## src/rtl/uart_pkg.sv

```systemverilog
// uart_pkg: definitions shared by the UART transmitter and its receiver
// successor.
//   PAR_*        parity mode codes carried on the 2-bit parity-mode field
//   uart_state_e frame FSM state encoding
//   baud_rate    baud_select code -> line rate in baud
//   baud_div     16x-oversample tick divisor, round(clk_freq / (16 * baud))
package uart_pkg;

    localparam logic [1:0] PAR_NONE = 2'b00;
    localparam logic [1:0] PAR_EVEN = 2'b01;
    localparam logic [1:0] PAR_ODD  = 2'b10;
    localparam logic [1:0] PAR_MARK = 2'b11;

    typedef enum logic [2:0] {
        ST_IDLE   = 3'd0,
        ST_START  = 3'd1,
        ST_DATA   = 3'd2,
        ST_PARITY = 3'd3,
        ST_STOP1  = 3'd4,
        ST_STOP2  = 3'd5
    } uart_state_e;

    function automatic int baud_rate(input logic [2:0] sel);
        case (sel)
            3'd0:    return 300;
            3'd1:    return 1200;
            3'd2:    return 4800;
            3'd3:    return 9600;
            3'd4:    return 19200;
            3'd5:    return 38400;
            3'd6:    return 57600;
            default: return 115200;
        endcase
    endfunction

    // Adding half the denominator before dividing rounds to nearest.
    function automatic int baud_div(input int clk_freq, input logic [2:0] sel);
        int rate;
        rate = baud_rate(sel);
        return (clk_freq + 8 * rate) / (16 * rate);
    endfunction

endpackage

```

## src/rtl/uart_sync_fifo.sv

```systemverilog
// uart_sync_fifo: single-clock FIFO with first-word-fall-through read.
//   clk, rst   clock, asynchronous active-high reset (clears pointers)
//   push       write wr_data at the edge; ignored while full
//   pop        advance the head at the edge; ignored while empty
//   rd_data    current head word, read directly from the storage flops
//   full       level == DEPTH
//   empty      level == 0
//   level      current occupancy, 0..DEPTH
module uart_sync_fifo #(
    parameter int WIDTH = 8,
    parameter int DEPTH = 16
) (
    input  logic                     clk,
    input  logic                     rst,
    input  logic                     push,
    input  logic                     pop,
    input  logic [WIDTH-1:0]         wr_data,
    output logic [WIDTH-1:0]         rd_data,
    output logic                     full,
    output logic                     empty,
    output logic [$clog2(DEPTH):0]   level
);

    localparam int AW = $clog2(DEPTH);
    localparam int LW = AW + 1;

    logic [WIDTH-1:0] mem [DEPTH];
    // One extra pointer bit distinguishes full from empty.
    logic [AW:0]      wr_ptr;
    logic [AW:0]      rd_ptr;
    logic             do_push;
    logic             do_pop;

    assign level   = wr_ptr - rd_ptr;
    assign full    = (level == LW'(DEPTH));
    assign empty   = (level == '0);
    assign do_push = push && !full;
    assign do_pop  = pop && !empty;
    assign rd_data = mem[rd_ptr[AW-1:0]];

    always_ff @(posedge clk or posedge rst) begin
        if (rst) begin
            wr_ptr <= '0;
            rd_ptr <= '0;
        end else begin
            if (do_push) wr_ptr <= wr_ptr + 1'b1;
            if (do_pop)  rd_ptr <= rd_ptr + 1'b1;
        end
    end

    // Storage needs no reset: nothing is readable until a push lands.
    always_ff @(posedge clk) begin
        if (do_push) mem[wr_ptr[AW-1:0]] <= wr_data;
    end

endmodule

```

## src/rtl/uart_tx_fifo.sv

```systemverilog
// uart_tx_fifo: buffered UART transmitter with runtime parity and stop-bit
// selection; queued frames are sent back to back with no idle gap.
//   clk, reset   system clock, asynchronous active-high reset
//   Tx_EN        allows a new frame to start; a running frame always completes
//   Tx_WR        write strobe for Tx_DATA
//   Tx_DATA      word to queue
//   baud_select  line rate code (see uart_pkg::baud_rate)
//   Tx_PARITY    parity mode (PAR_NONE/EVEN/ODD/MARK)
//   Tx_STOP2     0 = one stop bit, 1 = two stop bits
//   TxD          registered serial line, idles high
//   Tx_BUSY      FIFO non-empty or a frame in progress
//   Tx_FULL      FIFO full
//   Tx_EMPTY     FIFO empty
//   Tx_LEVEL     FIFO occupancy
//   Tx_OVERFLOW  one-cycle pulse after a write was dropped
//   fsm_state    frame FSM state, for observation
//
// Write handshake: Tx_WR is a one-cycle strobe and !Tx_FULL is its ready. A
// word is taken at the rising edge where Tx_WR=1 and Tx_FULL=0. Tx_WR=1 with
// Tx_FULL=1 drops the word (even if a pop happens at that same edge) and
// raises Tx_OVERFLOW for the following cycle.
module uart_tx_fifo
    import uart_pkg::*;
#(
    parameter int CLK_FREQ   = 50000000,
    parameter int DATA_W     = 8,
    parameter int FIFO_DEPTH = 16
) (
    input  logic                          clk,
    input  logic                          reset,
    input  logic                          Tx_EN,
    input  logic                          Tx_WR,
    input  logic [DATA_W-1:0]             Tx_DATA,
    input  logic [2:0]                    baud_select,
    input  logic [1:0]                    Tx_PARITY,
    input  logic                          Tx_STOP2,
    output logic                          TxD,
    output logic                          Tx_BUSY,
    output logic                          Tx_FULL,
    output logic                          Tx_EMPTY,
    output logic [$clog2(FIFO_DEPTH):0]   Tx_LEVEL,
    output logic                          Tx_OVERFLOW,
    output uart_state_e                   fsm_state
);

    localparam int DIV_TAB [8] = '{
        baud_div(CLK_FREQ, 3'd0), baud_div(CLK_FREQ, 3'd1),
        baud_div(CLK_FREQ, 3'd2), baud_div(CLK_FREQ, 3'd3),
        baud_div(CLK_FREQ, 3'd4), baud_div(CLK_FREQ, 3'd5),
        baud_div(CLK_FREQ, 3'd6), baud_div(CLK_FREQ, 3'd7)
    };
    // The slowest rate has the largest divisor and sets the counter width.
    localparam int DIV_W = $clog2(DIV_TAB[0]);
    localparam int BIT_W = $clog2(DATA_W);

    uart_state_e       state;
    uart_state_e       state_nxt;
    logic [DATA_W-1:0] head;
    logic [DATA_W-1:0] shreg;
    logic              fifo_full;
    logic              fifo_empty;
    logic              pop;
    logic [DIV_W-1:0]  div_cnt;
    logic [DIV_W-1:0]  div_last;
    logic [3:0]        os_cnt;
    logic [BIT_W-1:0]  bit_idx;
    logic [1:0]        par_mode;
    logic              stop2;
    logic              par_bit;
    logic              par_calc;
    logic              bit_done;
    logic              frame_end;
    logic              txd_nxt;

    uart_sync_fifo #(
        .WIDTH (DATA_W),
        .DEPTH (FIFO_DEPTH)
    ) u_fifo (
        .clk     (clk),
        .rst     (reset),
        .push    (Tx_WR),
        .pop     (pop),
        .wr_data (Tx_DATA),
        .rd_data (head),
        .full    (fifo_full),
        .empty   (fifo_empty),
        .level   (Tx_LEVEL)
    );

    assign Tx_FULL   = fifo_full;
    assign Tx_EMPTY  = fifo_empty;
    assign Tx_BUSY   = (state != ST_IDLE) || !fifo_empty;
    assign fsm_state = state;

    // Last clock of a bit: final divisor count of the 16th oversample tick.
    assign bit_done  = (div_cnt == div_last) && (os_cnt == 4'hF);
    assign frame_end = bit_done &&
                       (((state == ST_STOP1) && !stop2) || (state == ST_STOP2));

    // Parity is resolved from the head word at pop time, with the mode
    // sampled at that same edge.
    always_comb begin
        case (Tx_PARITY)
            PAR_EVEN: par_calc = ^head;
            PAR_ODD:  par_calc = ~(^head);
            default:  par_calc = 1'b1;
        endcase
    end

    always_comb begin
        state_nxt = state;
        pop       = 1'b0;
        case (state)
            ST_IDLE: begin
                if (Tx_EN && !fifo_empty) begin
                    pop       = 1'b1;
                    state_nxt = ST_START;
                end
            end
            ST_START: begin
                if (bit_done) state_nxt = ST_DATA;
            end
            ST_DATA: begin
                if (bit_done && (bit_idx == BIT_W'(DATA_W - 1)))
                    state_nxt = (par_mode == PAR_NONE) ? ST_STOP1 : ST_PARITY;
            end
            ST_PARITY: begin
                if (bit_done) state_nxt = ST_STOP1;
            end
            ST_STOP1: begin
                if (bit_done && stop2) state_nxt = ST_STOP2;
            end
            default: ;
        endcase
        // Chaining straight into the next start bit keeps frames gap-free.
        if (frame_end) begin
            if (Tx_EN && !fifo_empty) begin
                pop       = 1'b1;
                state_nxt = ST_START;
            end else begin
                state_nxt = ST_IDLE;
            end
        end
    end

    // TxD is the registered image of the state, so the line lags the state
    // by one clock while every bit still lasts exactly 16*DIV clocks.
    always_comb begin
        case (state)
            ST_START:  txd_nxt = 1'b0;
            ST_DATA:   txd_nxt = shreg[0];
            ST_PARITY: txd_nxt = par_bit;
            default:   txd_nxt = 1'b1;
        endcase
    end

    always_ff @(posedge clk or posedge reset) begin
        if (reset) begin
            state       <= ST_IDLE;
            TxD         <= 1'b1;
            Tx_OVERFLOW <= 1'b0;
        end else begin
            state       <= state_nxt;
            TxD         <= txd_nxt;
            Tx_OVERFLOW <= Tx_WR && fifo_full;
        end
    end

    always_ff @(posedge clk or posedge reset) begin
        if (reset) begin
            shreg    <= '0;
            bit_idx  <= '0;
            par_mode <= PAR_NONE;
            stop2    <= 1'b0;
            par_bit  <= 1'b0;
            div_last <= '0;
            div_cnt  <= '0;
            os_cnt   <= '0;
        end else if (pop) begin
            shreg    <= head;
            bit_idx  <= '0;
            par_mode <= Tx_PARITY;
            stop2    <= Tx_STOP2;
            par_bit  <= par_calc;
            div_last <= DIV_W'(DIV_TAB[baud_select] - 1);
            div_cnt  <= '0;
            os_cnt   <= '0;
        end else if (state != ST_IDLE) begin
            if (div_cnt == div_last) begin
                div_cnt <= '0;
                os_cnt  <= os_cnt + 4'd1;
            end else begin
                div_cnt <= div_cnt + 1'b1;
            end
            if (bit_done && (state == ST_DATA)) begin
                shreg   <= shreg >> 1;
                bit_idx <= bit_idx + 1'b1;
            end
        end else begin
            div_cnt <= '0;
            os_cnt  <= '0;
        end
    end

endmodule

```

## config.mk

```make
export PLATFORM = asap7
export DESIGN_NAME = uart_tx_fifo
export DESIGN_NICKNAME = d
export VERILOG_FILES = /design/src/rtl/uart_pkg.sv /design/src/rtl/uart_sync_fifo.sv /design/src/rtl/uart_tx_fifo.sv
export SDC_FILE = /design/constraint.sdc
export NUM_CORES = 1
export LEC_CHECK = 0
export BUFFER_PORTS_ARGS = -buffer_cell BUFx4_ASAP7_75t_R
export CORE_MARGIN = 1.5
export CORE_UTILIZATION = 62
export CORNER = TC
export CTS_BUF_LIST = BUFx16f_ASAP7_75t_R
export DETAILED_ROUTE_END_ITERATION = 8
export GPL_ROUTABILITY_DRIVEN = 1
export PLACE_DENSITY = 0.82
export SLEW_MARGIN = 10
export SYNTH_ARGS = -nofsm -noshare
export SYNTH_HDL_FRONTEND = slang
export SYNTH_SLANG_ARGS = --single-unit
export TNS_END_PERCENT = 20
```

## constraint.sdc

```tcl
# times in ps, capacitances in fF
create_clock -name clk -period 660 [get_ports clk]
set_input_delay 33 -clock clk [delete_from_list [all_inputs] [get_ports clk]]
set_output_delay 33 -clock clk [all_outputs]
set_load 5 [all_outputs]
```

==> results of run 1 <==
==> cell families after synthesis <==
| kind of cell | Yosys count | synth area share (%) |
|---|---|---|
| AO/OA/AOI/OAI | 267 | 21.0 |
| other | 1 | 0.0314 |
| AND/OR/NAND/NOR | 344 | 22.2 |
| buffers and inverters | 183 | 8.22 |
| XOR/XNOR | 44 | 5.09 |
| adder cells (fa/ha/maj) | 3 | 0.335 |
| flip-flops | 188 | 43.1 |
==> through the flow <==
step | hold slack (ps) | instance area (um2) | std cells
after global routing | 2.04 | 151 | 1184
after CTS | 3.02 | 151 | 1184
final | 1.21 | 151 | 1184
after floorplan | 39.8 | 142 | 1089
after global placement | 59.2 | 142 | 1151
after detailed placement | 59.4 | 142 | 1151
==> registers in the layout (all words and copies together) (netlist names) <==
| signal | cells |
|---|---|
| u_fifo.mem | 128 |
| div_cnt | 14 |
| div_last | 12 |
| shreg | 8 |
| u_fifo.rd_ptr | 5 |
| u_fifo.wr_ptr | 5 |
| os_cnt | 4 |
| bit_idx | 3 |
| fsm_state | 3 |
| par_mode | 2 |
| TxD | 1 |
| Tx_OVERFLOW | 1 |
| par_bit | 1 |
| stop2 | 1 |
==> cell type report <==
cell class | instances | area share (%)
Clock buffer | 18 | 3.82
Clock inverter | 14 | 2.15
Inverter | 99 | 2.92
Multi-Input combinational cell | 658 | 45.0
Sequential cell | 188 | 39.8
Tap cell | 110 | 2.12
Tie cell | 60 | 1.74
Timing Repair Buffer | 37 | 2.46
==> worst max-delay path, delay by kind of cell (launching register included) <==
family	cells	cell delay (ps)
xor gates and xnor gates	2	77
adders and majority gates	1	62
DFF	1	109
and+or+nand+nor	5	180
buffers and inverters	2	62
AOI/OAI and AO/OA	1	22
==> layer usage <==
metal | share of wire, % | up-vias
M2 | 40 | 4958
M4 | 7.4 | 35
M5 | 0.99 | 0
M3 | 52 | 416
M7 | 0 | -
M1 | - | 3415
M6 | 0 | 0
==> worst max-delay path by stage <==
| stage | from | endpoint | cells past startpoint | slack [ps] |
|---|---|---|---|---|
| 2_1_floorplan | u_fifo.wr_ptr[0] | div_last[13] | 14 | 171 |
| 3_3_place_gp | u_fifo.wr_ptr[1] | div_last[3] | 10 | 133 |
| 3_5_place_dp | u_fifo.wr_ptr[1] | div_last[3] | 10 | 126 |
| 4_1_cts | u_fifo.wr_ptr[1] | u_fifo.rd_ptr[1] | 11 | 123 |
| 5_1_grt | u_fifo.wr_ptr[1] | u_fifo.rd_ptr[1] | 11 | 104 |
| 6_report | u_fifo.wr_ptr[1] | u_fifo.rd_ptr[1] | 11 | 121 |
==> power by group through the flow <==
stage | logic (uW) | clock network, uW | registers, uW
3_3_place_gp | 455 | 0 | 614
2_1_floorplan | 429 | 0 | 602
6_report | 463 | 365 | 605
5_1_grt | 484 | 376 | 613
3_5_place_dp | 459 | 0 | 614
4_1_cts | 463 | 366 | 606
==> cell usage after synthesis, types with 22 or more instances <==
library cell / n
DFFHQNx1: 128
OR3x1: 23
AND3x1: 26
OA21x2: 137
XOR2x2: 22
INVx1: 95
OA211x2: 71
DFFASRHQNx1: 60
BUFx2: 53
NAND2x1: 223
BUFx3: 24
AND2x2: 25
==> what timing repair did <==
action	CTS	global route
hold buffers	1	0
setup buffers	0	0
hold endpoints to repair	1	0
==> cell usage in the layout (no fill, tap or decap), drive strengths merged, types with 2 or more instances in the layout <==
master and n:
INV 105, XOR2 23, TIEHI 60, AND3 26
OA33 15, OR4 19, AOI21 6, MAJ 2
XNOR2 21, NAND3 3, NOR3 3, DFFHQN 128
BUF 55, OA21 137, OA211 71, OAI21 8
AO22 2, NOR2 5, OR2 10, AO21 23
OR5 4, AND2 26, OR3 23, NAND2 223
CKINVDC 8, DFFASRHQN 60
==> run_results.csv, run 1 <==
group,metric,value,unit
sta,report.final.slew_viol_count,0,
min_path,min_path_type,"input pin to async pin",
setup_path,cp-start-kind,"flip-flop",
pwr,clkPwrFrac,25.5,%
detailed_routing,wl_m2,968,um
sta,finalSetupViolCount,0,
sta,relSlewSlack,31.0,%
floorplan,design.core.area,222,um2
setup_path,cp_slowest_stage_delay,109,ps
sta,worstMarginPinSlew,221,ps
pwr,power_density,9500,nW/um2
global_routing,first_global_vias,7890,
global_routing,grt_pass1_wl,3860,um
placed_design,dp_hpwl,1550,um
sta,post-route-period-util,81.6,%
pwr,p_sw,449,uW
sta,setup_tns,0,ps
finish,diodes,0,
setup_path,critPathKind,"flip-flop to flip-flop",
sta,fin_crit,539,ps
floorplan,die_w,18.0,um
finish,regArea,60.1,um2
pwr,p_seq_share,42.2,%
detailed_routing,drtIter0Drc,214,
synthesis,ys.flop_type,"DFFHQNx1",
clocking,htreeDepth,4,
detailed_routing,drc,0,
detailed_routing,m3_wirelength,1250,um
clocking,clk_latency,67,ps
sta,rsz0062_at_grt,"no",
detailed_routing,via_per_inst,7.45,
finish,final_nets,1080,
pwr,p_int,985,uW
clocking,cts.sinks,188,
synthesis,synthCells,1030,
finish,drive_gt1_share,35.8,%
detailed_routing,routed-via-count,8824,
synthesis,ys_seq_area_share,43.1,%
finish,fillers,1101,
detailed_routing,dr_wl_m4,178,um
pwr,p_leak,0.127,uW
pwr,combPwrFrac,32.3,%
setup_path,worst_setup_path_end_kind,"flip-flop",
finish,multi_input_comb_area,67.9,um2
setup_path,reg2reg_from,"u_fifo.wr_ptr[1]",
synthesis,yosys_warnings,1,
floorplan,pin_count,31,
pwr,peakVddDrop,3.87,mV
clocking,cts_tree,"done",
floorplan,rows,55,
floorplan,initial_core_util,62.8,%
global_routing,grt_use_m3,18.8,%
clocking,cts_root_buf,"BUFx16f",
floorplan,dieArea,324,um2
global_routing,grt_use_total,9.01,%
synthesis,synthDominantCellAreaShare,26.8,%
setup_path,critPathSlowestCell,"DFFASRHQNx1",
pwr,swShare,31.3,%
sta,clock_skew,12.3,ps
finish,utilization,68.0,%
synthesis,yosysUniqueCellTypes,43,
pwr,total_power,1430,uW
synthesis,synth_seq_cells,188,
clocking,cts_resized,0,
setup_path,arrival,578,ps
synthesis,async_flop_share,31.9,%
global_routing,grt_overflow,0,
global_routing,grtUsagem2,21.4,%
detailed_routing,detail-route-antenna-nets,0,
clocking,cts.path.max_buffers,2,
finish,synthToLayoutAreaGrowth,8.23,%
detailed_routing,dr.pass1.iters,4,
clocking,clkTransAtPathRegs,15,ps
detailed_routing,avgRoutedWirePerCell,2.04,um
global_routing,grt_busiest_layer,"M2",
placed_design,place_ws,126,ps
placed_design,portBuffers,30,
setup_path,r2r_setup_slack,121,ps
sta,clock.fmax,1.86,GHz
setup_path,reg2reg_depth,11,
setup_path,path_cells,"FAx1 -> XNOR2x2 -> XNOR2x2 -> NOR3x1 -> INVx1 -> OR4x1 -> AND2x2 -> AND3x1 -> BUFx3 -> AO21x1 -> AND2x2",
setup_path,cp.required,699,ps
global_routing,grt_max_degree,115,
placed_design,gp_congestion,0.555,
clocking,cts_buffers,17,
outcome,status,"finished, final reports clean",
sta,setup_slack,121,ps
synthesis,syn-mean-instance-area,0.135,um2
sta,hold_viol,0,
synthesis,yosys.area.top_type,"DFFHQNx1",
detailed_routing,drt_wl_total,2420,um
setup_path,cp_max_fo,17,
setup_path,worst_r2r_endpoint,"u_fifo.rd_ptr[1]",
synthesis,ys_top_cells_by_area,"DFFHQNx1 (27%), DFFASRHQNx1 (16%), NAND2x1 (14%)",
synthesis,synthesis.area,139,um2
global_routing,grtUsagem4,2.30,%
floorplan,fp.dieH,18.0,um
flow_run,max_cap_violations,0,
Note: power is estimated with default switching activity, not from simulation.
==> inputs of run 2 (changes only) <==
Settings changed: ABC_AREA from default to 1, PLACE_DENSITY 0.82 to 0.81.
Clock period 660 ps to 520 ps, I/O delays scaled along.
==> run_results.csv, run 2 <==
group,metric,value,unit
finish,fillers,1306,
placed_design,dp_hpwl,2040,um
finish,drive_gt1_share,13.1,%
global_routing,grt_pass1_wl,5060,um
synthesis,yosys_warnings,1,
pwr,p_leak,0.132,uW
synthesis,ys_seq_area_share,37.9,%
detailed_routing,dr.pass1.iters,4,
finish,largest_reg_flops,128,
placed_design,place_ws,34.6,ps
global_routing,first_global_vias,9911,
setup_path,arrival,573,ps
sta,post-route-period-util,102,%
synthesis,synthesis.area,158,um2
pwr,power_density,12700,nW/um2
synthesis,ys_top_cells_by_area,"DFFHQNx1 (24%), DFFASRHQNx1 (14%), NAND2x1 (10%)",
pwr,combPwrFrac,40.4,%
finish,utilization,68.2,%
min_path,min_path_type,"input pin to flip-flop",
sta,setup_slack,-11.0,ps
sta,rsz0062_at_grt,"no",
detailed_routing,drc,0,
floorplan,design.core.area,249,um2
global_routing,grt_use_total,10.7,%
finish,diodes,0,
placed_design,gp_congestion,0.567,
pwr,clkPwrFrac,20.7,%
clocking,cts.path.max_buffers,2,
synthesis,yosys.area.top_type,"DFFHQNx1",
floorplan,rows,58,
sta,report.final.slew_viol_count,0,
setup_path,cp.required,562,ps
synthesis,syn-mean-instance-area,0.124,um2
setup_path,critPathKind,"flip-flop to flip-flop",
setup_path,startpoint,"u_fifo.rd_ptr[0]",
sta,finalSetupViolCount,1,
clocking,cts_tree,"done",
outcome,status,"complete, but fails checks",
clocking,holdBufCountCts,7,
sta,hold_viol,0,
pwr,swShare,37.3,%
clocking,cts.sinks,188,
sta,relSlewSlack,21.7,%
finish,final_common_cell,"NAND2x1",
setup_path,cp-start-kind,"flip-flop",
global_routing,grt_overflow,0,
synthesis,synthDominantCellAreaShare,23.6,%
placed_design,dpl.cell_count,1411,
detailed_routing,detail-route-antenna-nets,0,
flow_run,max_cap_violations,0,
pwr,p_seq_share,39.0,%
synthesis,synthCells,1275,
pwr,p_int,1350,uW
setup_path,worst_setup_path_end_kind,"flip-flop",
clocking,cts_root_buf,"BUFx16f",
finish,final_nets,1340,
min_path,worstHoldStart,"baud_select[2]",
placed_design,portBuffers,30,
setup_path,reg2reg_from,"u_fifo.rd_ptr[0]",
clocking,cts_resized,0,
floorplan,dieArea,360,um2
clocking,clk_latency,62,ps
sta,worstMarginPinSlew,251,ps
clocking,cts_buffers,17,
floorplan,fp.dieH,19.0,um
floorplan,initial_core_util,63.5,%
detailed_routing,via_per_inst,7.60,
finish,regArea,60.1,um2
finish,layoutNonFillerInstCount,1450,
synthesis,async_flop_share,31.9,%
detailed_routing,drt_wl_total,3190,um
pwr,p_sw,803,uW
finish,multi_input_comb_area,85.9,um2
floorplan,pin_count,31,
finish,synthToLayoutAreaGrowth,7.46,%
synthesis,synth_most_common_cell,"NAND2x1",
clocking,post-cts-setup-buffer-count,0,
floorplan,die_w,19.0,um
global_routing,grt_max_degree,83,
detailed_routing,routed-via-count,11000,
clocking,htreeDepth,4,
outcome,violations,"setup timing",
synthesis,yosys-top-cells-count,"NAND2x1 (186), AO21x1 (162), OR3x1 (130), DFFHQNx1 (128), INVx1 (118)",
setup_path,cp_max_fo,82,
clocking,clkTransAtPathRegs,14,ps
detailed_routing,avgRoutedWirePerCell,2.20,um
synthesis,synth_seq_cells,188,
sta,clock.fmax,1.88,GHz
pwr,peakVddDrop,5.88,mV
synthesis,yosysUniqueCellTypes,41,
synthesis,ys.flop_type,"DFFHQNx1",
sta,clock_skew,7.04,ps
sta,fin_crit,531,ps
detailed_routing,drtIter0Drc,241,
finish,final_cell_mix,"NAND2x1 (186), AO21x1 (162), OR3x1 (130)",
run 2: changes by cell type in the layout (fill, tap and decap cells not counted), moves of 6 or more:
cell | previous run | this run
AO21x1 | 18 | 162
OA21x2 | 137 | 7
NOR2x1 | 5 | 115
OR3x1 | 23 | 130
OAI21x1 | 8 | 94
OA211x2 | 71 | 1
AOI21x1 | 6 | 47
NAND2x1 | 223 | 186
INVx1 | 94 | 117
OA33x2 | 15 | 0
OR4x1 | 19 | 5
XNOR2x2 | 19 | 11
BUFx3 | 5 | 12
BUFx2 | 1 | 7
run 2: path summary, 6_finish.rpt:
path | end | depth (start not counted) | slack (ps)
setup / recovery | par_bit | 12 | -11
hold / removal | div_last[9] | 3 | 7
setup reg to reg | par_bit | 12 | -11
hold reg to reg | div_last[13] | 1 | 60
max in group asynchronous | u_fifo.rd_ptr[3] | 4 | 388
min in group asynchronous | div_cnt[6] | 3 | 19
run 2: worst max-delay path, stage by stage, from the launching register on:
cell and delay [ps]:
DFFASRHQNx1 66, BUFx6f 52, NOR2x1 102, AOI21x1 31
OAI21x1 18, NOR2x1 14, NOR2x1 14, NOR2x1 20
XOR2x2 32, XOR2x2 34, XOR2x2 30, AND2x2 22
OAI21x1 12
run 2: power by group through the flow:
stage	combinational, uW	clock (uW)	sequential (uW)
finish	870	446	839
CTS	865	446	839
global placement	851	0	848
floorplan	793	0	826
global route	907	459	848
detailed placement	858	0	850
run 2: stage by stage:
| step | TNS, ps | hold WS (ps) | area (um2) | power, uW |
|---|---|---|---|---|
| after global placement | 0 | 49.4 | 162 | 1700 |
| after detailed placement | 0 | 49.3 | 162 | 1710 |
| after global routing | 0 | 5.85 | 170 | 2210 |
| after CTS | 0 | 3.51 | 170 | 2150 |
| after floorplan | 0 | 20.7 | 161 | 1620 |
| final | -11.0 | 6.61 | 170 | 2150 |
run 2: final cells by class:
| cell class | instances | area share [%] |
|---|---|---|
| tie | 60 | 1.54 |
| timing repair buffer | 52 | 2.97 |
| multi-input combinational | 878 | 50.5 |
| sequential | 188 | 35.3 |
| clock buffer | 18 | 3.39 |
| inverter | 124 | 3.29 |
| clock inverter | 14 | 1.05 |
| tap | 116 | 1.99 |
run 2: cell families (layout without fill, tap and decap cells):
group / after synthesis / in the layout / share of synthesized area, %
simple gates: 514 / 514 / 29.1
buf+inv: 208 / 208 / 7.81
compound gates: 330 / 330 / 21.7
xor+xnor: 33 / 33 / 3.34
other cells: 1 / 60 / 0.0276
fa+ha+maj: 1 / 1 / 0.129
flops: 188 / 188 / 37.9
run 2: layer usage:
layer / GRT usage (%) / wire length (um) / up-vias
M7: 0 / 0 / -
M1: - / - / 4195
M4: 1.78 / 321 / 30
M3: 22.1 / 1630 / 696
M5: 1.52 / 33 / 0
M6: 0 / 0 / 0
M2: 26.3 / 1200 / 6105
==> inputs of run 3 (changes only) <==
Settings changed: ABC_AREA 1 to default, PLACE_DENSITY 0.81 to 0.82.
==> run_results.csv, run 3 (synthesis results as in run 1) <==
group,metric,value,unit
setup_path,critPathKind,"flip-flop to flip-flop",
setup_path,reg2reg_depth,9,
outcome,violations,"slew limit, setup timing",
setup_path,worst_r2r_endpoint,"par_bit",
global_routing,first_global_vias,7993,
sta,rsz0062_at_grt,"no",
flow_run,max_cap_violations,0,
sta,clock_skew,10.0,ps
finish,diodes,0,
sta,post-route-period-util,101,%
detailed_routing,drc,0,
finish,drive_gt1_share,37.2,%
floorplan,dieArea,324,um2
setup_path,startpoint,"u_fifo.rd_ptr[0]",
floorplan,fp.dieH,18.0,um
global_routing,grt_max_degree,115,
finish,final_cell_mix,"NAND2x1 (223), OA21x2 (137), DFFHQNx1 (128)",
setup_path,cp.required,575,ps
setup_path,cp_max_fo,114,
pwr,p_leak,0.131,uW
placed_design,dp_hpwl,1590,um
floorplan,die_w,18.0,um
global_routing,grt_pass1_wl,3920,um
detailed_routing,via_per_inst,7.45,
detailed_routing,routed-via-count,9011,
sta,finalSetupViolCount,1,
detailed_routing,avgRoutedWirePerCell,2.03,um
clocking,cts_tree,"done",
clocking,clk_latency,68,ps
detailed_routing,drtIter0Drc,149,
setup_path,r2r_setup_slack,-6,ps
min_path,min_path_type,"input pin to flip-flop",
sta,relSlewSlack,-5.58,%
clocking,htreeDepth,4,
finish,synthToLayoutAreaGrowth,9.41,%
global_routing,grt_overflow,0,
detailed_routing,drt_wl_total,2450,um
detailed_routing,detail-route-antenna-nets,0,
detailed_routing,wl_m2,941,um
setup_path,critPathCapture,"par_bit",
floorplan,pin_count,31,
setup_path,cp-start-kind,"flip-flop",
floorplan,rows,55,
pwr,power_density,11900,nW/um2
setup_path,worst_setup_path_end_kind,"flip-flop",
sta,hold_viol,0,
detailed_routing,m3_wirelength,1280,um
setup_path,arrival,581,ps
placed_design,portBuffers,30,
detailed_routing,dr.pass1.iters,4,
pwr,peakVddDrop,5.49,mV
placed_design,gp_congestion,0.542,
sta,whs,4.98,ps
sta,setup_tns,-6.32,ps
global_routing,grt_use_total,9.18,%
clocking,cts.sinks,188,
clocking,cts.path.max_buffers,2,
finish,final_common_cell,"NAND2x1",
outcome,status,"complete, but fails checks",
sta,worstMarginPinSlew,338,ps
clocking,cts_root_buf,"BUFx16f",
clocking,cts_buffers,17,
finish,largest_reg_flops,128,
sta,report.final.slew_viol_count,48,
detailed_routing,dr_wl_m4,189,um
sta,setup_slack,-6.32,ps
floorplan,initial_core_util,62.8,%
clocking,clkTransAtPathRegs,14,ps
sta,fin_crit,526,ps
placed_design,dpl.cell_count,1169,
finish,final_nets,1105,
setup_path,reg2reg_from,"u_fifo.rd_ptr[0]",
sta,clock.fmax,1.90,GHz
finish,layoutNonFillerInstCount,1209,
floorplan,design.core.area,222,um2
[run 3: how the worst min path moves through the flow]
stage	endpoint	startpoint	depth (start not counted)
after floorplan	Tx_OVERFLOW	Tx_WR	1
after global placement	Tx_OVERFLOW	Tx_WR	2
after detailed placement	Tx_OVERFLOW	Tx_WR	2
after CTS	div_last[11]	baud_select[1]	3
after global routing	Tx_OVERFLOW	Tx_WR	3
final	u_fifo.mem[10][7]	Tx_DATA[7]	2
[run 3: repair_timing]
action	CTS	global route
hold buffers	4	4
endpoints found under the setup margin	0	1
gates resized for setup	0	0
setup buffers	0	0
hold endpoints to repair	4	14
[run 3: per-stage QoR]
step                      area [um2]  utilization [%]  total power (uW)  worst slack [ps]
after global placement           144             64.6              1370              56.1
after floorplan                  142                -              1310              30.5
after global routing             153             68.7              1870              9.85
final                            153             68.7              1820             -6.32
after detailed placement         144             64.6              1370              50.0
after CTS                        152             68.6              1820              44.3
[run 3: cell type report]
| cell class | count | area, um2 |
|---|---|---|
| clock buffers | 18 | 5.77 |
| fillers | 1114 | 69.5 |
| flip-flops and latches | 188 | 60.1 |
| repair buffers | 62 | 5.92 |
| clock inverters | 14 | 2.70 |
| well taps | 110 | 3.21 |
| multi-input cells | 658 | 67.9 |
| tie cells | 60 | 2.62 |
| inverters | 99 | 4.40 |
[run 3: routing by layer]
metal | track usage, % | up-vias | part of all wire (%)
M1 | - | 3466 | -
M2 | 21.3 | 5017 | 38
M3 | 19.6 | 497 | 52
M4 | 1.66 | 29 | 7.7
M5 | 1.83 | 2 | 1.5
M6 | 0 | 0 | 0
M7 | 0 | - | 0
[run 3: worst max-delay path: stages, from the launching register on]
cell	delay, ps
DFFASRHQNx1	64
BUFx6f	35
OA211x2	86
OA33x2	42
AND2x2	24
XNOR2x2	31
XNOR2x2	36
XNOR2x1	24
OR4x1	39
OA211x2	36
[run 3: report_power, final]
part / internal [uW] / switching, uW / total [uW]
Combinational: 350 / 254 / 604
Sequential: 650 / 112 / 762
Clock: 255 / 199 / 454
Total: 1260 / 565 / 1820
